--- config.mk ---
export PLATFORM = ihp-sg13g2
export DESIGN_NAME = ad_capture_arbiter_flat
export DESIGN_NICKNAME = d
export VERILOG_FILES = /design/src/rtl/ad_capture_arbiter_if.sv /design/src/rtl/ad_capture_arbiter.sv /design/src/flat_wrapper.sv
export SDC_FILE = /design/constraint.sdc
export NUM_CORES = 1
export LEC_CHECK = 0
export ABC_AREA = 0
export ABC_CLOCK_PERIOD_IN_PS = 2000
export CAP_MARGIN = 30
export CORE_ASPECT_RATIO = 2
export CORE_MARGIN = 20
export CORE_UTILIZATION = 61
export DETAILED_ROUTE_END_ITERATION = 12
export DONT_BUFFER_PORTS = 1
export PLACE_DENSITY = 0.78
export SYNTH_ARGS = -nofsm -noshare
export SYNTH_HDL_FRONTEND = slang
export SYNTH_SLANG_ARGS = --single-unit
--- constraint.sdc ---
create_clock -name clk_100m -period 2 [get_ports clk_100m]
set_input_delay 0.2 -clock clk_100m [delete_from_list [all_inputs] [get_ports clk_100m]]
set_output_delay 0.2 -clock clk_100m [all_outputs]
set_load 0.01 [all_outputs]
--- src/rtl/ad_capture_arbiter_if.sv ---
// Bus bundle between the capture arbiter, the channel engines, the FIFO and the MCU.
interface ad_capture_arbiter_if #(
  parameter int NUM_CH = 4,
  parameter int DW     = 12,
  parameter int CH_W   = 2
);
  logic                   arb_enable;
  logic                   one_second_clk;
  logic                   fifo_idle;
  logic                   mcu_ack;
  logic [NUM_CH-1:0]      ch_start;
  logic [NUM_CH-1:0]      ch_done;
  logic [NUM_CH-1:0]      ch_wr_en;
  logic [NUM_CH*DW-1:0]   ch_wr_data;
  logic [NUM_CH-1:0]      ch_save_enable;
  logic                   fifo_wr_en;
  logic [DW-1:0]          fifo_wr_data;
  logic                   irq;
  logic [CH_W-1:0]        active_ch;
  logic [31:0]            event_sec;
  logic                   timeout_flag;
  logic                   busy;

  // Arbiter side.
  modport slave (
    input  arb_enable, one_second_clk, fifo_idle, mcu_ack,
    input  ch_start, ch_done, ch_wr_en, ch_wr_data,
    output ch_save_enable, fifo_wr_en, fifo_wr_data, irq,
    output active_ch, event_sec, timeout_flag, busy
  );

  // Engines / FIFO / MCU side.
  modport master (
    output arb_enable, one_second_clk, fifo_idle, mcu_ack,
    output ch_start, ch_done, ch_wr_en, ch_wr_data,
    input  ch_save_enable, fifo_wr_en, fifo_wr_data, irq,
    input  active_ch, event_sec, timeout_flag, busy
  );
endinterface

--- src/rtl/ad_capture_arbiter.sv ---
// Round-robin arbiter sharing one capture FIFO write port between NUM_CH
// AD9238 capture engines, with event timestamping, MCU interrupt and hold-off.
module ad_capture_arbiter #(
  parameter int NUM_CH            = 4,
  parameter int DW                = 12,
  parameter int CH_W              = 2,
  parameter int CAPTURE_TIMEOUT_S = 2,
  parameter int READ_TIMEOUT_S    = 10,
  parameter int HOLDOFF_CYC       = 1000
) (
  input  logic                 clk_100m,
  input  logic                 reset_n,
  ad_capture_arbiter_if.slave  bus
);

  localparam int PW = CH_W + 1;

  typedef enum logic [1:0] {
    S_IDLE,
    S_CAPTURE,
    S_NOTIFY,
    S_HOLDOFF
  } state_t;

  state_t              r_state;
  state_t              w_state_nxt;

  logic [1:0]          r_sync;
  logic                r_sec_prev;
  logic [31:0]         r_sec_cnt;
  logic                w_sec_tick;

  logic [31:0]         r_to_cnt;
  logic [31:0]         w_to_cnt_nxt;
  logic [31:0]         r_ho_cnt;
  logic [31:0]         w_ho_cnt_nxt;
  logic [CH_W-1:0]     r_ptr;
  logic [CH_W-1:0]     w_ptr_nxt;

  logic [NUM_CH-1:0]   r_save_en,  w_save_en_nxt;
  logic                r_wr_en,    w_wr_en_nxt;
  logic [DW-1:0]       r_wr_data,  w_wr_data_nxt;
  logic                r_irq,      w_irq_nxt;
  logic [CH_W-1:0]     r_active,   w_active_nxt;
  logic [31:0]         r_event,    w_event_nxt;
  logic                r_to_flag,  w_to_flag_nxt;
  logic                r_busy,     w_busy_nxt;

  logic [NUM_CH-1:0]   w_req;
  logic                w_grant;
  logic [CH_W-1:0]     w_winner;
  logic [CH_W-1:0]     w_winner_inc;

  assign w_sec_tick = r_sync[1] & ~r_sec_prev;

  // Synchronise the 1 Hz clock and keep the free-running seconds counter.
  always_ff @(posedge clk_100m or negedge reset_n) begin
    if (!reset_n) begin
      r_sync     <= '0;
      r_sec_prev <= 1'b0;
      r_sec_cnt  <= '0;
    end else begin
      r_sync     <= {r_sync[0], bus.one_second_clk};
      r_sec_prev <= r_sync[1];
      if (w_sec_tick) r_sec_cnt <= r_sec_cnt + 32'd1;
    end
  end

  // Round-robin search: first armed start request at or after the pointer.
  always_comb begin
    logic [PW-1:0] v_sum;
    logic [PW-1:0] v_inc;
    v_sum        = '0;
    v_inc        = '0;
    w_grant      = 1'b0;
    w_winner     = '0;
    w_req        = bus.ch_start & r_save_en & {NUM_CH{bus.arb_enable}};
    for (int unsigned i = 0; i < NUM_CH; i++) begin
      v_sum = {1'b0, r_ptr} + PW'(i);
      if (v_sum >= PW'(NUM_CH)) v_sum = v_sum - PW'(NUM_CH);
      if (!w_grant && w_req[v_sum[CH_W-1:0]]) begin
        w_grant  = 1'b1;
        w_winner = v_sum[CH_W-1:0];
      end
    end
    v_inc = {1'b0, w_winner} + PW'(1);
    if (v_inc >= PW'(NUM_CH)) v_inc = '0;
    w_winner_inc = v_inc[CH_W-1:0];
  end

  // Next state and next values of every registered output.
  always_comb begin
    w_state_nxt   = r_state;
    w_ptr_nxt     = r_ptr;
    w_active_nxt  = r_active;
    w_event_nxt   = r_event;
    w_to_flag_nxt = r_to_flag;
    w_save_en_nxt = '0;
    w_wr_en_nxt   = 1'b0;
    w_wr_data_nxt = '0;
    w_irq_nxt     = 1'b0;
    w_busy_nxt    = 1'b0;
    w_to_cnt_nxt  = '0;
    w_ho_cnt_nxt  = '0;

    case (r_state)
      S_IDLE: begin
        if (w_grant) begin
          w_state_nxt   = S_CAPTURE;
          w_active_nxt  = w_winner;
          w_event_nxt   = r_sec_cnt;
          w_to_flag_nxt = 1'b0;
          w_ptr_nxt     = w_winner_inc;
        end
      end
      S_CAPTURE: begin
        if (bus.ch_done[r_active]) begin
          w_state_nxt = S_NOTIFY;
        end else if (r_to_cnt >= 32'(CAPTURE_TIMEOUT_S)) begin
          w_state_nxt   = S_HOLDOFF;
          w_to_flag_nxt = 1'b1;
        end
      end
      S_NOTIFY: begin
        if (bus.mcu_ack) begin
          w_state_nxt = S_HOLDOFF;
        end else if (r_to_cnt >= 32'(READ_TIMEOUT_S)) begin
          w_state_nxt   = S_HOLDOFF;
          w_to_flag_nxt = 1'b1;
        end
      end
      S_HOLDOFF: begin
        if (r_ho_cnt >= 32'(HOLDOFF_CYC - 1)) w_state_nxt = S_IDLE;
      end
      default: w_state_nxt = S_IDLE;
    endcase

    // Disable overrides everything but keeps the event record intact.
    if (!bus.arb_enable) begin
      w_state_nxt   = S_IDLE;
      w_ptr_nxt     = r_ptr;
      w_active_nxt  = r_active;
      w_event_nxt   = r_event;
      w_to_flag_nxt = r_to_flag;
    end

    case (w_state_nxt)
      S_IDLE:    w_save_en_nxt = (bus.arb_enable && bus.fifo_idle) ? '1 : '0;
      S_CAPTURE: w_save_en_nxt[w_active_nxt] = 1'b1;
      default:   w_save_en_nxt = '0;
    endcase

    // Writes only pass while the capture continues, so NOTIFY never shows a strobe.
    if (r_state == S_CAPTURE && w_state_nxt == S_CAPTURE && bus.ch_wr_en[r_active]) begin
      w_wr_en_nxt   = 1'b1;
      w_wr_data_nxt = bus.ch_wr_data[r_active*DW +: DW];
    end

    w_irq_nxt  = (w_state_nxt == S_NOTIFY);
    w_busy_nxt = (w_state_nxt != S_IDLE);

    if (w_state_nxt == r_state) begin
      w_to_cnt_nxt = r_to_cnt + {31'd0, w_sec_tick};
      if (r_state == S_HOLDOFF) w_ho_cnt_nxt = r_ho_cnt + 32'd1;
    end
  end

  // State, counters and output registers.
  always_ff @(posedge clk_100m or negedge reset_n) begin
    if (!reset_n) begin
      r_state   <= S_IDLE;
      r_ptr     <= '0;
      r_to_cnt  <= '0;
      r_ho_cnt  <= '0;
      r_save_en <= '0;
      r_wr_en   <= 1'b0;
      r_wr_data <= '0;
      r_irq     <= 1'b0;
      r_active  <= '0;
      r_event   <= '0;
      r_to_flag <= 1'b0;
      r_busy    <= 1'b0;
    end else begin
      r_state   <= w_state_nxt;
      r_ptr     <= w_ptr_nxt;
      r_to_cnt  <= w_to_cnt_nxt;
      r_ho_cnt  <= w_ho_cnt_nxt;
      r_save_en <= w_save_en_nxt;
      r_wr_en   <= w_wr_en_nxt;
      r_wr_data <= w_wr_data_nxt;
      r_irq     <= w_irq_nxt;
      r_active  <= w_active_nxt;
      r_event   <= w_event_nxt;
      r_to_flag <= w_to_flag_nxt;
      r_busy    <= w_busy_nxt;
    end
  end

  assign bus.ch_save_enable = r_save_en;
  assign bus.fifo_wr_en     = r_wr_en;
  assign bus.fifo_wr_data   = r_wr_data;
  assign bus.irq            = r_irq;
  assign bus.active_ch      = r_active;
  assign bus.event_sec      = r_event;
  assign bus.timeout_flag   = r_to_flag;
  assign bus.busy           = r_busy;

endmodule

--- src/flat_wrapper.sv ---
// flat-port wrapper written by rule: the top's interface ports become plain ports
module ad_capture_arbiter_flat 
#(
  parameter int NUM_CH            = 4,
  parameter int DW                = 12,
  parameter int CH_W              = 2,
  parameter int CAPTURE_TIMEOUT_S = 2,
  parameter int READ_TIMEOUT_S    = 10,
  parameter int HOLDOFF_CYC       = 1000
)
  (clk_100m, reset_n, bus_arb_enable, bus_one_second_clk, bus_fifo_idle, bus_mcu_ack, bus_ch_start, bus_ch_done, bus_ch_wr_en, bus_ch_wr_data, bus_ch_save_enable, bus_fifo_wr_en, bus_fifo_wr_data, bus_irq, bus_active_ch, bus_event_sec, bus_timeout_flag, bus_busy);
  ad_capture_arbiter_if #(.NUM_CH(NUM_CH), .DW(DW), .CH_W(CH_W)) bus_i ();
  input  logic clk_100m;
  input  logic reset_n;
  input wire logic [$bits(bus_i.arb_enable)-1:0] bus_arb_enable;
  input wire logic [$bits(bus_i.one_second_clk)-1:0] bus_one_second_clk;
  input wire logic [$bits(bus_i.fifo_idle)-1:0] bus_fifo_idle;
  input wire logic [$bits(bus_i.mcu_ack)-1:0] bus_mcu_ack;
  input wire logic [$bits(bus_i.ch_start)-1:0] bus_ch_start;
  input wire logic [$bits(bus_i.ch_done)-1:0] bus_ch_done;
  input wire logic [$bits(bus_i.ch_wr_en)-1:0] bus_ch_wr_en;
  input wire logic [$bits(bus_i.ch_wr_data)-1:0] bus_ch_wr_data;
  output wire logic [$bits(bus_i.ch_save_enable)-1:0] bus_ch_save_enable;
  output wire logic [$bits(bus_i.fifo_wr_en)-1:0] bus_fifo_wr_en;
  output wire logic [$bits(bus_i.fifo_wr_data)-1:0] bus_fifo_wr_data;
  output wire logic [$bits(bus_i.irq)-1:0] bus_irq;
  output wire logic [$bits(bus_i.active_ch)-1:0] bus_active_ch;
  output wire logic [$bits(bus_i.event_sec)-1:0] bus_event_sec;
  output wire logic [$bits(bus_i.timeout_flag)-1:0] bus_timeout_flag;
  output wire logic [$bits(bus_i.busy)-1:0] bus_busy;
  assign bus_i.arb_enable = bus_arb_enable;
  assign bus_i.one_second_clk = bus_one_second_clk;
  assign bus_i.fifo_idle = bus_fifo_idle;
  assign bus_i.mcu_ack = bus_mcu_ack;
  assign bus_i.ch_start = bus_ch_start;
  assign bus_i.ch_done = bus_ch_done;
  assign bus_i.ch_wr_en = bus_ch_wr_en;
  assign bus_i.ch_wr_data = bus_ch_wr_data;
  assign bus_ch_save_enable = bus_i.ch_save_enable;
  assign bus_fifo_wr_en = bus_i.fifo_wr_en;
  assign bus_fifo_wr_data = bus_i.fifo_wr_data;
  assign bus_irq = bus_i.irq;
  assign bus_active_ch = bus_i.active_ch;
  assign bus_event_sec = bus_i.event_sec;
  assign bus_timeout_flag = bus_i.timeout_flag;
  assign bus_busy = bus_i.busy;
  ad_capture_arbiter #(.NUM_CH(NUM_CH), .DW(DW), .CH_W(CH_W), .CAPTURE_TIMEOUT_S(CAPTURE_TIMEOUT_S), .READ_TIMEOUT_S(READ_TIMEOUT_S), .HOLDOFF_CYC(HOLDOFF_CYC)) u_core (.clk_100m(clk_100m), .reset_n(reset_n), .bus(bus_i));
endmodule
# Word-level counts from Yosys, hierarchy flattened
# Index checks and enable logic that the tools add are counted.
dict set report classes {
  add_sub_neg 11
  multipliers 1
  order_cmp 15
  eq_ne 11
  n_shift 1
  n_mux 51
  bitwise_logic 4
  reduce_logical 16
}
# op n
set ops {}
lappend ops {{$mux W32} 3}
lappend ops {{$add A32 B1 Y32 const B} 2}
lappend ops {{$shiftx A48 B7 Y12} 1}
lappend ops {{$mux W2} 19}
lappend ops {{$add A32 B1 Y32} 1}
lappend ops {{$ge A32 B10 Y1 const B} 1}
lappend ops {{$ge A32 B2 Y1 const B} 1}
lappend ops {{$ge A32 B4 Y1 const B} 1}
lappend ops {{$lt A2 B3 Y1 const B} 6}
lappend ops {{$mux W1} 17}
lappend ops {{$bmux W1 S2} 6}
lappend ops {{$ge A3 B3 Y1 const B} 4}
lappend ops {{$mux W12} 1}
lappend ops {{$and A4 B4 Y4} 2}
lappend ops {{$pmux W2 S4} 1}
lappend ops {{$pmux W4 S2} 1}
lappend ops {{$sub A2 B1 Y2 const B} 4}
lappend ops {{$logic_and A1 B1 Y1} 7}
lappend ops {{$reduce_and A7 Y1} 1}
lappend ops {{$add A2 B1 Y3 const B} 2}
lappend ops {{$add A2 B2 Y3 const B} 2}
lappend ops {{$eq A2 B2 Y1 const B} 3}
lappend ops {{$ne A2 B1 Y1 const B} 3}
lappend ops {{$eq A2 B1 Y1 const B} 2}
lappend ops {{other kinds (15)} 19}
dict set report totals {
  reg_bits 157
  inputBits 66
  output_inout_bits 54
  wordCells 125
}

# Longest topological paths before layout
# Gate-level depths: netlist of run 1.
dict set report logic_depth {
  ltp_word 22
  ltp_mapped 9
  depth_no_buf 6
}

# Worst setup path after synthesis of run 1
# Ideal clock, no wire load.
dict set report synth_path {
  kind {reg-to-reg}
  from {register u_core.r_to_cnt[6]}
  to {register u_core.r_wr_data[10] (netlist: u_core.bus.fifo_wr_data[10])}
  setup_time_ps 116
  arrival_ps 1322
  required_ps 1884
  setup_slack_ps 562
  path_stages_with_launch 9
  n_path_buf 2
  synth_period_minus_slack_ps 1438
  cell_sequence {dfrbpq_1 -> buf_8 -> nor4_2 -> nand4_1 -> nor3_2 -> a221oi_1 -> nor4_2 -> buf_8 -> and2_1}
}
dict set report synth_via {
  elab_chain_len 9
  word_cells_on_any_way 12
  classes_between {order compare: 2; eq/ne: 1; mux: 7; reduce/logical: 2}
}
# item line
set synth_rtl {}
lappend synth_rtl {{start, declared} ad_capture_arbiter.sv:33} ;# logic [31:0] r_to_cnt;
lappend synth_rtl {{start signal, assigned} ad_capture_arbiter.sv:186} ;# r_to_cnt <= w_to_cnt_nxt;
lappend synth_rtl {{$ge A32 B4 Y1 or $ge A32 B2 Y1 (tied branches)} {ad_capture_arbiter.sv:127, ad_capture_arbiter.sv:119}}
lappend synth_rtl {{$mux W2, on equally long branches} {ad_capture_arbiter.sv:127, ad_capture_arbiter.sv:119}}
lappend synth_rtl {{$mux W2, on equally long branches} {ad_capture_arbiter.sv:125, ad_capture_arbiter.sv:117}}
lappend synth_rtl {{$pmux W2 S4 *} ad_capture_arbiter.sv:106} ;# case (r_state)
lappend synth_rtl {{$mux W2 *} ad_capture_arbiter.sv:139} ;# if (!bus.arb_enable) begin
lappend synth_rtl {{$eq A2 B1 Y1 *} ad_capture_arbiter.sv:154} ;# if (r_state == S_CAPTURE && w_state_nxt == S_CAPTURE && bus.ch_wr_en[r_active]) begin
lappend synth_rtl {{$logic_and A1 B1 Y1 * (2 in series)} ad_capture_arbiter.sv:154}
lappend synth_rtl {{$mux W12 *} ad_capture_arbiter.sv:154}
lappend synth_rtl {{named net u_core.w_wr_data_nxt[10]} ad_capture_arbiter.sv:42} ;# logic [DW-1:0] r_wr_data, w_wr_data_nxt;
lappend synth_rtl {{end signal, assigned} ad_capture_arbiter.sv:190} ;# r_wr_data <= w_wr_data_nxt;
lappend synth_rtl {{end, declared} ad_capture_arbiter.sv:42}
# Mark *: on every way through the listed nets, which the timed path passes. The rest lies on a longest branch.
# A chain may end at the register's enable or synchronous reset.

# Worst setup path after layout of run 1
dict set report layout_path {
  from {register u_core.r_to_cnt[14]}
  to {register u_core.r_wr_data[3] (netlist: u_core.bus.fifo_wr_data[3])}
}
# Same word-level chain as after synthesis.

==> results of run 1 <==
kinds of logic (layout without fill, tap and decap cells):
family | count (synthesis) | in the layout | share of synthesized area
XOR/XNOR | 74 | 74 | 0.09253
AND/OR/NAND/NOR | 223 | 223 | 0.1779
flip-flops | 135 | 135 | 0.5697
buffers and inverters | 45 | 103 | 0.03501
AO/OA/AOI/OAI | 38 | 38 | 0.03671
multiplexers | 41 | 41 | 0.08815
routing by layer:
layer	global-route usage	up-vias
Metal5	0	-
Metal4	0.009493	2
Metal3	0.1116	133
Metal2	0.2489	2032
Metal1	-	2158
registers in the layout, summed over array words and instances (netlist names):
| signal | cells |
|---|---|
| u_core.bus.timeout_flag | 1 |
| u_core.bus.ch_save_enable | 4 |
| u_core.r_ptr | 2 |
| u_core.r_sec_prev | 1 |
| u_core.r_to_cnt | 32 |
| u_core.r_sync | 2 |
| u_core.r_sec_cnt | 32 |
| u_core.bus.event_sec | 32 |
| u_core.bus.fifo_wr_data | 12 |
| u_core.r_ho_cnt | 10 |
| u_core.bus.busy | 1 |
| u_core.bus.irq | 1 |
| u_core.bus.active_ch | 2 |
| u_core.bus.fifo_wr_en | 1 |
| u_core.r_state | 2 |
where the power goes:
part           switching, mW  total [mW]  internal, mW
logic                  0.563        1.15         0.584
registers              0.192        4.20          4.00
clock network          0.973        3.35          2.38
synth_stat cells (all sizes together):
cell type,count,area share
a21o,8,0.0088
a21oi,7,0.0055
a221oi,7,0.0088
a22oi,8,0.0075
and2,23,0.018
and3,7,0.0077
and4,4,0.0050
buf,28,0.027
dfrbpq,135,0.57
inv,17,0.0081
mux2,27,0.042
mux4,14,0.046
nand2,40,0.025
nand2b,2,0.0016
nand3,25,0.020
nand3b,3,0.0033
nand4,22,0.021
nor2,65,0.041
nor2b,4,0.0034
nor3,10,0.0091
nor4,12,0.019
o21ai,8,0.0063
or2,4,0.0031
or3,2,0.0022
xnor2,39,0.049
xor2,35,0.044
through the flow:
step           hold WS [ns]  power, mW  setup slack [ns]    util
6_report           -0.03838      8.691            0.2735  0.7151
5_1_grt             0.02727      8.981           0.03797  0.7151
4_1_cts             0.04399      8.726            0.1506  0.7135
3_5_place_dp         0.1853      5.353            0.1451  0.6249
3_3_place_gp         0.1870      5.325            0.1931  0.6249
2_1_floorplan        0.1836      5.135            0.5617       -
cell type report:
type,instances,area [µm²]
multi-input combinational,376,4589
inverter,17,94.35
clock inverter,7,38.10
sequential,135,6613
clock buffer,49,1504
fill,733,5220
timing repair buffer,30,266.7
worst register-to-register path, stage by stage, from the launching register on:
cell	delay [ns]
sg13g2_dfrbpq_1	0.24
sg13g2_nor4_1	0.24
sg13g2_nand4_1	0.28
sg13g2_nor3_2	0.16
sg13g2_a221oi_1	0.18
sg13g2_nor4_2	0.21
sg13g2_buf_1	0.18
sg13g2_and2_1	0.12
how the worst max path moves through the flow:
| stage | endpoint | slack [ns] | from |
|---|---|---|---|
| finish | u_core.bus.fifo_wr_data[3] | 0.27 | u_core.r_to_cnt[14] |
| global route | u_core.bus.fifo_wr_data[3] | 0.04 | u_core.r_to_cnt[14] |
| CTS | u_core.r_sec_cnt[31] | 0.15 | u_core.r_sec_cnt[0] |
| detailed placement | u_core.r_sec_cnt[31] | 0.15 | u_core.r_sec_cnt[0] |
| global placement | u_core.r_sec_cnt[31] | 0.19 | u_core.r_sec_cnt[0] |
| floorplan | u_core.bus.fifo_wr_data[10] | 0.56 | u_core.r_to_cnt[6] |
placed cells by master, fill, tap and decap left out, types with 5 or more instances in the layout:
cell type	netlist	routed
sg13g2_dfrbpq_1	135	135
sg13g2_nor2_1	65	65
sg13g2_nand2_1	40	40
sg13g2_xnor2_1	39	39
sg13g2_xor2_1	35	35
sg13g2_buf_8	4	33
sg13g2_mux2_1	27	27
sg13g2_nand3_1	25	25
sg13g2_and2_1	23	23
sg13g2_inv_1	16	23
sg13g2_buf_1	15	23
sg13g2_nand4_1	22	22
sg13g2_buf_16	0	16
sg13g2_mux4_1	14	14
sg13g2_a22oi_1	8	8
sg13g2_a21o_1	8	8
sg13g2_nor4_2	8	8
sg13g2_nor3_1	8	8
sg13g2_o21ai_1	8	8
sg13g2_a221oi_1	7	7
sg13g2_a21oi_1	7	7
sg13g2_and3_1	5	5
sg13g2_dlygate4sd3_1	0	5
timing repair:
item                       in CTS  in global routing
hold buffers                    5                  0
hold endpoints to repair        9                  0
setup buffers                   0                  4
setup endpoints to repair       0                  1
==> results, run 1 <==
- The post-synthesis average cell area is 20.88 µm².
- Max-cap violations in this run came to 0.
- The area of the die is 0.03234 mm².
- STA classifies the critical path startpoint as a flip-flop.
- The netlist uses 34 different library cells.
- Relative to the synthesized area, the layout overhead comes to 12.89%.
- The wire length of the first global-routing pass is 31.44 mm.
- In this run, placement finished with an instance count of 549.
- VDD sags by at most 0.004928 V.
- The later pin in the worst-skew pair is clocked with a latency of 0.36 ns.
- The count of buffers added on input and output ports is 0.
- The number of antenna diodes in the final layout is 0.
- The detailed-routing wirelength on Metal2 is 11.64 mm.
- The largest fanout on the critical path is 8.
- On the final layout, the worst hold slack is -0.03838 ns.
- The worst path in the final design needs a cycle of 1.726 ns, including I/O delays and setup.
- The final count of hold timing violations is 8.
- Measured against its own limit, the worst slew margin works out to 0.7870.
- The placement-stage cell area is 0.01145 mm².
- The kind of capture point of the worst setup path is a flip-flop.
- For this run, the number of Yosys warnings is 1.
- The wire length per cell is 33.53 µm.
- The tightest min-delay check is of the input pin to async pin type.
- The final count of pins violating max slew came to 0.
- TritonCTS created 49 clock buffers.
- The number of buffers and inverters on the critical path is 1.
- Setup repair after global routing left no endpoint under its margin.
- The count of antenna-violating nets left after detailed routing is 0.
- The kind of cell adding the most delay to the critical path is simple AND/OR/NAND/NOR gates.
- The category of the most critical setup path is flip-flop to flip-flop.
- The floorplan step set the die height to 235.1 µm.
- The total non-filler cell area in the finished layout is 0.01311 mm².
- The maximum clock skew at final layout is 0.005188 ns.
- Summed over all layers, the global routing overflow is 0.
- The critical path crosses 7 cells after its start point.
- The first routing iteration left 295 violations.
- Entering global routing, the biggest net connects 129 pins.
- The TritonCTS clock tree is built.
- The end of the worst register-to-register path is u_core.bus.fifo_wr_data[3].
- After the last flow step, the layout net total stands at 675.
- The leakage component of the power is 430.9 nW.
- After synthesis the netlist holds a flip-flop and latch count of 135.
- The routed length on Metal4 is 1.237 mm.
- For the worst flop-to-flop path, the logic depth is 7.
- Of the cells placed in the final design, the portion with a size suffix greater than 1 is 0.1059.
- Detailed routing placed a total of 7.705 mm of wire on Metal3.
- The total area inside the core boundary comes to 0.01833 mm².
- The gate count of the mapped netlist is 556.
- For this run, the total global-route usage over all layers was measured as 0.08742.
- The via count is 4,325.
- Dividing total power by cell area gives a power density of 663.1 mW/mm².
- The count of cells in the finished layout, fillers not included, comes to 614.
- The detailed-placement wirelength estimate is 14.75 mm.
- The run finished, with violations left.
- The share of the Yosys chip area taken by registers is 0.5697.
- The number of max-fanout violations in the final report is 1.
- 120 I/O pins were placed.
- At the end of routability-driven placement, the weighted congestion stood at 0.6076.
- The starting density of the core is 0.6335.
- Of the available clock period, the critical path in the final layout requires 0.8632.
- The required time at the endpoint of the critical path is 2.24 ns.
- The largest buffer count on any clock path is 3.
- The tree is rooted in a sg13g2_buf_8.
- On the critical path, the stage with the largest delay is an instance of sg13g2_nand4_1.
- The number of core rows is 50.
- The number of antenna violations at the first check in global routing is 0.
- The checks that failed: hold timing, fanout limit.
- The count of final setup violators is 0.
- Clock-pin slew was measured on the worst setup and hold paths at 0.02 ns.
- In this run the register-to-register setup slack is 0.27 ns.
- The DRC violation count after routing is 0.
- For the final routed database, the setup TNS stands at 0 ns.
- For the pin with the worst max-slew slack, the measured transition is 0.5340 ns.
- The clock drives 135 sinks.
- The number of tapcells is 0.
- The pre-antenna-repair detailed-routing pass consisted of 4 iterations.
- The number of global-route vias before repair was 4,282.
- Using the TritonRoute via totals, the vias-per-cell ratio works out to 7.044.
- In this run the cell area of the synthesized design comes to 0.01161 mm².
- The data arrival time of the critical path is 1.97 ns.
- Synthesis produced a netlist with a net count of 622.
- For this run, the top clock speed supported by timing is 579.2 MHz.
- The source of the worst register-to-register timing path is u_core.r_to_cnt[14].
- The level count of the clock H-tree is 5.
- On the worst path, the slowest cell contributes a delay of 0.28 ns.
- The critical path goes through nor4_1 > nand4_1 > nor3_2 > a221oi_1 > nor4_2 > buf_1 > and2_1.
- The die boundary width is 137.5 µm.
- The post-cts sizing count is 0.
- The final wirelength is 20.59 mm.
No activity file was read; power rests on OpenSTA's default activity.
==> inputs of run 2 (changes only) <==
- PLACE_DENSITY: 0.78 -> 0.82
==> run 2 against run 1 <==
  * The flow still finishes with violations (hold timing, fanout limit)
  * Sequential cell count stayed put
  * Worst hold slack worse by 0.0095 ns
  * Routed wire length up 1.9%
  * Design area fell by 0.32%
  * Non-clock buffer count shrank 3
  * Register-to-register slack hardly changed
  * Worst setup slack got worse by 0.011 ns
  * Die area stayed put
  * Cell count is 0.49% lower
==> results, run 2 (synthesized netlist as in run 1, its figures left out) <==
- The setup TNS is 0 ns (unchanged).
- The data arrival time of the critical path is 1.98 ns (about the same).
- The power per cell area is 665.6 mW/mm² (+0.37%).
- The net switching fraction of the power is 0.1989 (about the same).
- The total core area was 0.01833 mm² (unchanged).
- The final count of hold timing violations was 52 (+44).
- The logic gate share of total power is 0.133 (about the same).
- The number of core rows came to 50 (unchanged).
- The leakage component of the power was 440.2 nW (+2.2%).
- The largest buffer count on any clock path is 3 (unchanged).
- The combined global-route utilization of all metal layers is 0.09004 (+0.002618).
- The routed length on Metal3 is 7.461 mm (-3.2%).
- The required time at the endpoint of the critical path is 2.25 ns (about the same).
- The final antenna diode count is 0 (unchanged).
- The largest fanout on the critical path came to 4 (-4).
- The post-placement cell count is 552 (+0.55%).
- The count of final setup violators was 0 (unchanged).
- The number of antenna violations at the first check in global routing is 0 (unchanged).
- The slew at the pin closest to its max-slew limit is 0.4205 ns (-0.1135 ns).
- The minimum setup slack after placement is 0.3063 ns (+0.1611 ns).
- The share of cells above drive strength 1 was 0.1047 (-0.001117).
- The detailed-placement wirelength estimate was 15.12 mm (+2.5%).
- The total congestion overflow after global routing is 0 (unchanged).
- TritonCTS built the clock tree.
- The category of the most critical setup path is flip-flop to flip-flop.
- The die boundary width was 137.5 µm (unchanged).
- The average via count per standard cell is 7.262 (+3.1%).
- The worst-case headroom to the max-slew limit is 0.8323 (+0.04525).
- The clock period minus worst slack came to 1.737 ns (+0.01056 ns).
- The number of top-level pins was 120 (unchanged).
- The wire length of the first global-routing pass is 32.00 mm (+1.8%).
- The share of the clock period used by the worst path after layout was 0.8685 (+0.005281).
- Setup repair after global routing left no endpoint under its margin.
- The DRC violation count after routing is 0 (unchanged).
- The die span in y came to 235.1 µm (unchanged).
- The starting density of the core came to 0.6335 (unchanged).
- The master cell of the clock root buffer is sg13g2_buf_8.
- The number of design-rule violations left by the first detailed-router iteration came to 288 (-2.4%).
- The number of standard cells in the layout, taps in and fillers out came to 611 (-0.49%).
- The portion of total power attributed to sequential cells came to 0.482 (about the same).
- The final count of pins violating max slew is 0 (unchanged).
- The routed length on Metal4 is 942 µm (-24%).
- The post-cts sizing count came to 0 (unchanged).
- The number of global-route vias before repair was 4,340 (+1.4%).
- The maximum VDD drop is 0.004880 V (-0.98%).
- The insertion delay of the later-clocked pin in the worst-skew pair was 0.37 ns (about the same).
- The total net switching power is 1.730 mW (+0.14%).
- The global placement routability congestion is 0.5618 (-7.5%).
- The highest metal layer with signal wires is Metal4.
- The via count was 4,437 (+2.6%).
- The number of buffers inserted to repair setup after CTS is 0 (unchanged).
- The hold buffer count at CTS was 3 (-2).
- The number of iterations in the first detailed-routing pass is 4 (unchanged).
- The area of the die is 0.03234 mm² (unchanged).
- The run finished, with violations left.
- The clock transition at the registers of the reported paths is 0.02 ns (about the same).
- The max-cap violation count is 0 (unchanged).
- The kind of capture point of the worst setup path is a flip-flop.
- The clock buffer count from CTS is 49 (unchanged).
- Leaving out fill and tap cells, the most frequent cells in the layout are sg13g2_dfrbpq_1, sg13g2_nor2_1, sg13g2_nand2_1, sg13g2_xnor2_1, sg13g2_xor2_1.
- The number of max-fanout violations in the final report is 1 (unchanged).
- The count of antenna-violating nets left after detailed routing is 0 (unchanged).
- The most common library cell in the layout ignoring fill and taps is sg13g2_dfrbpq_1.
- The internal power is 6.965 mW (about the same).
- The maximum number of pins on one net before global-route repair came to 129 (unchanged).
- The total clock sinks was 135 (unchanged).
- The level count of the clock H-tree is 5 (unchanged).
- The min-delay analysis places its worst path in the category input pin to async pin.
- The maximum clock skew at final layout came to 0.01001 ns (+0.004818 ns).
- The least setup slack across all paths after layout was 0.2630 ns (-0.01056 ns).
- The final reports fail on hold timing, fanout limit.
- The clock share of power is 0.385 (about the same).
- The kind of start point of the critical path is a flip-flop.
- The worst hold margin is -0.04792 ns (-0.009540 ns).
- The number of tapcells is 0 (unchanged).
- The area growth from synthesis to layout is 12.54%.
- The wire length per cell is 34.33 µm (+2.4%).
- The final wirelength is 20.98 mm (+1.9%).
- The detailed-routing wirelength on Metal2 is 12.57 mm (+8.0%).
- The count of buffers inserted at the top-level ports was 0 (unchanged).
- The total number of nets in the final design is 672 (-0.44%).
- The top achievable clock speed is 575.7 MHz (-0.61%).
==> run 2: cell types whose count changed in the layout (fill, tap and decap cells not counted) <==
| cell | previous run | this run |
|---|---|---|
| sg13g2_dlygate4sd3_1 | 5 | 3 |
| sg13g2_buf_2 | 2 | 1 |
==> run 2: metrics by stage <==
step | util | power, mW | area (µm²) | hold slack (ns)
after floorplan | - | 5.135 | 11610 | 0.1836
after global placement | 0.6260 | 5.317 | 11470 | 0.1857
after detailed placement | 0.6260 | 5.353 | 11470 | 0.1842
after CTS | 0.7129 | 8.714 | 13060 | 0.006547
after global routing | 0.7129 | 8.961 | 13060 | 0.01739
final | 0.7129 | 8.695 | 13060 | -0.04792
==> run 2: path summary, 6_finish.rpt <==
check | from | endpoint | slack [ns] | cells past startpoint
max | u_core.r_sec_cnt[0] | u_core.r_sec_cnt[31] | 0.26 | 6
min reg2reg | u_core.r_sync[0] | u_core.r_sync[1] | 0.19 | 0
min in group clk_100m | bus_fifo_idle | u_core.bus.ch_save_enable[3] | 0.04 | 3
max in group asynchronous | reset_n | u_core.bus.irq | 1.48 | 1
max reg2reg | u_core.r_sec_cnt[0] | u_core.r_sec_cnt[31] | 0.26 | 6
min | reset_n | u_core.bus.ch_save_enable[0] | -0.05 | 0
==> run 2: critical path, cell delays in order, from the launching register on <==
cell	delay (ns)
sg13g2_dfrbpq_1	0.22
sg13g2_nand3b_1	0.22
sg13g2_nor4_2	0.22
sg13g2_nand4_1	0.33
sg13g2_nor4_2	0.28
sg13g2_nand4_1	0.21
sg13g2_xnor2_1	0.13
==> run 2: power groups by stage <==
stage                     logic [mW]  clock network [mW]  registers (mW)
after global routing            1.25                3.49            4.22
after detailed placement        1.13                   0            4.22
after global placement          1.11                   0            4.21
after floorplan                0.991                   0            4.14
final                           1.15                3.35            4.19
after CTS                       1.15                3.37            4.20
==> run 2: final cells by class <==
type	count	area [µm²]
flip-flops and latches	135	6613
clock inverters	7	38.10
repair buffers	27	225.0
fillers	693	5262
clock buffers	49	1504
inverters	17	94.35
multi-input cells	376	4589
==> run 2: routing by layer <==
layer / up-vias / GRT usage
Metal1: 2156 / -
Metal2: 2119 / 0.2734
Metal3: 162 / 0.1074
Metal4: 0 / 0.002921
Metal5: - / 0
==> inputs of run 3 (changes only) <==
- GPL_TIMING_DRIVEN: unset -> 0
==> run 3 against run 2 <==
  * The flow still finishes with violations (hold timing, fanout limit)
  * Worst hold slack improved by 0.013 ns
  * Fmax fell by 4.8%
  * Combinational power is 10% higher
  * Sequential power barely moved
  * Design area is 2.1% higher
  * Count of clock-buffer cells in the layout stayed put
  * Critical path type unchanged
  * Largest power group unchanged
==> results, run 3 (synthesized netlist as in run 1, its figures left out) <==
- The portion of total power attributed to sequential cells is 0.476 (-0.006).
- The top cell types in the final layout, fill and taps aside, are sg13g2_dfrbpq_1, sg13g2_nor2_1, sg13g2_nand2_1, sg13g2_xnor2_1, sg13g2_buf_8.
- The tree is rooted in a sg13g2_buf_8.
- The end-of-flow core utilization is 0.7277 (+0.01485).
- The die boundary width came to 137.5 µm (unchanged).
- The final antenna diode count is 0 (unchanged).
- The insertion delay of the later-clocked pin in the worst-skew pair was 0.36 ns (about the same).
- The clock transition at the registers of the reported paths was 0.03 ns (about the same).
- The detailed-placement wirelength estimate is 15.47 mm (+2.3%).
- The number of core rows is 50 (unchanged).
- The total non-filler cell area in the finished layout was 0.01334 mm² (+2.1%).
- The clock period minus worst slack came to 1.825 ns (+0.08823 ns).
- TritonCTS built the clock tree.
- The share of cells above drive strength 1 is 0.1284 (+0.02362).
- The total clock sinks is 135 (unchanged).
- The number of iterations in the first detailed-routing pass is 4 (unchanged).
- Compared with the post-synthesis result, the final layout area differs by 14.88%.
- The total number of nets in the final design is 692 (+3.0%).
- The worst reg2reg path depth came to 9 (+3).
- The total core area was 0.01833 mm² (unchanged).
- The global placement routability congestion is 0.5551 (-1.2%).
- The clock share of power is 0.379 (-0.006).
- The maximum clock skew at final layout is 0.008274 ns (-0.001733 ns).
- The source of the worst register-to-register timing path is u_core.r_to_cnt[7].
- The maximum VDD drop is 0.009155 V (+88%).
- The final count of pins violating max slew is 0 (unchanged).
- The die span in y was 235.1 µm (unchanged).
- The internal power is 7.027 mW (+0.89%).
- The number of antenna violations at the first check in global routing is 0 (unchanged).
- The DRC violation count after routing is 0 (unchanged).
- Setup repair after global routing left no endpoint under its margin.
- The wire length per cell is 33.62 µm (-2.1%).
- The max-cap violation count is 0 (unchanged).
- The share of the clock period used by the worst path after layout is 0.9126 (+0.04411).
- The worst setup path is captured at a flip-flop.
- The top achievable clock speed is 547.9 MHz (-4.8%).
- The count of antenna-violating nets left after detailed routing came to 0 (unchanged).
- The category of the most critical setup path is flip-flop to flip-flop.
- The area of the multi-input gates is 0.004592 mm² (about the same).
- The starting density of the core came to 0.6335 (unchanged).
- Leaving out fill and tap cells, the most frequent cell in the layout is sg13g2_dfrbpq_1.
- The net switching fraction of the power came to 0.1976 (-0.001299).
- The checks that failed: hold timing, fanout limit.
- The slack of the worst reg-to-reg path was 0.17 ns (-0.09 ns).
- The largest buffer count on any clock path is 3 (unchanged).
- The via count is 4,449 (+0.27%).
- The area of the die is 0.03234 mm² (unchanged).
- The total congestion overflow after global routing is 0 (unchanged).
- The number of tapcells came to 0 (unchanged).
- The maximum number of pins on one net before global-route repair is 133 (+3.1%).
- The worst setup path is launched from a flip-flop.
- The number of design-rule violations left by the first detailed-router iteration is 268 (-6.9%).
- The overall power consumption is 8.758 mW (+0.72%).
- The data arrival time of the critical path is 2.05 ns (+0.07 ns).
- The number of global-route vias before repair is 4,392 (+1.2%).
- The count of final setup violators is 0 (unchanged).
- The placement-stage cell area is 0.01170 mm² (+2.0%).
- The final wirelength came to 21.22 mm (+1.2%).
- The level count of the clock H-tree is 5 (unchanged).
- The run finished, with violations left.
- The logic gate share of total power is 0.145 (+0.012).
- The number of top-level pins came to 120 (unchanged).
- The power per cell area was 656.7 mW/mm² (-1.3%).
- The clock buffer count from CTS is 49 (unchanged).
- The worst hold margin is -0.03533 ns (+0.01259 ns).
- The total net switching power is 1.731 mW (about the same).
- The largest fanout on the critical path is 8 (+4).
- The count of buffers inserted at the top-level ports came to 0 (unchanged).
- The final count of hold timing violations is 36 (-31%).
- The slew at the pin closest to its max-slew limit is 0.3990 ns (-0.02147 ns).
- The number of max-fanout violations in the final report is 1 (unchanged).
- The worst-case headroom to the max-slew limit was 0.8409 (+0.008564).
- The end of the worst register-to-register path is u_core.r_to_cnt[17].
- The leakage component of the power came to 429.5 nW (-2.4%).
- The total area of sequential cells was 0.006613 mm² (unchanged).
- The wire length of the first global-routing pass is 31.74 mm (-0.79%).
- The combined global-route utilization of all metal layers was 0.08942 (-0.0006233).
- The count of fill cells added during filler insertion is 684 (-1.3%).
- The worst hold path belongs to the class input pin to async pin.
- The required time at the endpoint of the critical path is 2.23 ns (-0.02 ns).
- The average via count per standard cell is 7.051 (-2.9%).
-- run 3: what timing repair did --
action                     in CTS  in global routing
hold buffers                    3                  1
pin swaps                       0                  3
resized for setup               1                  3
setup buffers                   0                  2
hold endpoints to repair        7                  3
setup endpoints to repair       7                 19
-- run 3: how the worst max path moves through the flow --
stage                                   from                     endpoint  slack [ns]
after floorplan           u_core.r_to_cnt[6]  u_core.bus.fifo_wr_data[10]        0.56
after global placement    u_core.r_to_cnt[7]   u_core.bus.fifo_wr_data[8]        0.29
after detailed placement   u_core.r_state[0]     u_core.bus.event_sec[25]       -0.02
after CTS                  u_core.r_state[0]     u_core.bus.event_sec[13]       0.006
after global routing      u_core.r_to_cnt[6]   u_core.bus.fifo_wr_data[5]        0.04
final                     u_core.r_to_cnt[7]          u_core.r_to_cnt[17]        0.17
-- run 3: per-stage QoR --
stage	instances	hold WS (ns)	TNS (ns)	worst slack (ns)
floorplan	556	0.1836	0	0.5617
global placement	556	0.1867	0	0.2894
detailed placement	569	0.1853	-0.1453	-0.02217
CTS	628	0.004573	0	0.006025
global route	631	0.01583	0	0.03694
finish	631	-0.03533	0	0.1747
-- run 3: cell type report --
class                   count  share of cell area
clock inverters             7            0.002857
multi-input cells         376              0.3444
clock buffers              49              0.1128
plain buffers              28             0.02340
inverters                  17            0.007075
repair buffers             19             0.01361
flip-flops and latches    135              0.4959
-- run 3: routing by layer --
metal | global-route usage | wire length (µm)
Metal2 | 0.2645 | 12450
Metal5 | 0 | 0
Metal3 | 0.1081 | 7462
Metal4 | 0.007887 | 1305
-- run 3: critical path, stage by stage (launching register included) --
cell	delay, ns
sg13g2_dfrbpq_1	0.23
sg13g2_nor4_2	0.18
sg13g2_nand4_1	0.31
sg13g2_o21ai_1	0.21
sg13g2_and4_1	0.18
sg13g2_a221oi_1	0.04
sg13g2_buf_1	0.15
sg13g2_buf_2	0.13
sg13g2_buf_1	0.16
sg13g2_nor2_1	0.10
-- run 3: power by group through the flow --
stage / Clock [mW] / Sequential, mW / Combinational [mW]
final: 3.32 / 4.17 / 1.27
after global routing: 3.47 / 4.20 / 1.37
after CTS: 3.35 / 4.18 / 1.25
after detailed placement: 0 / 4.21 / 1.24
after global placement: 0 / 4.20 / 1.16
after floorplan: 0 / 4.14 / 0.991
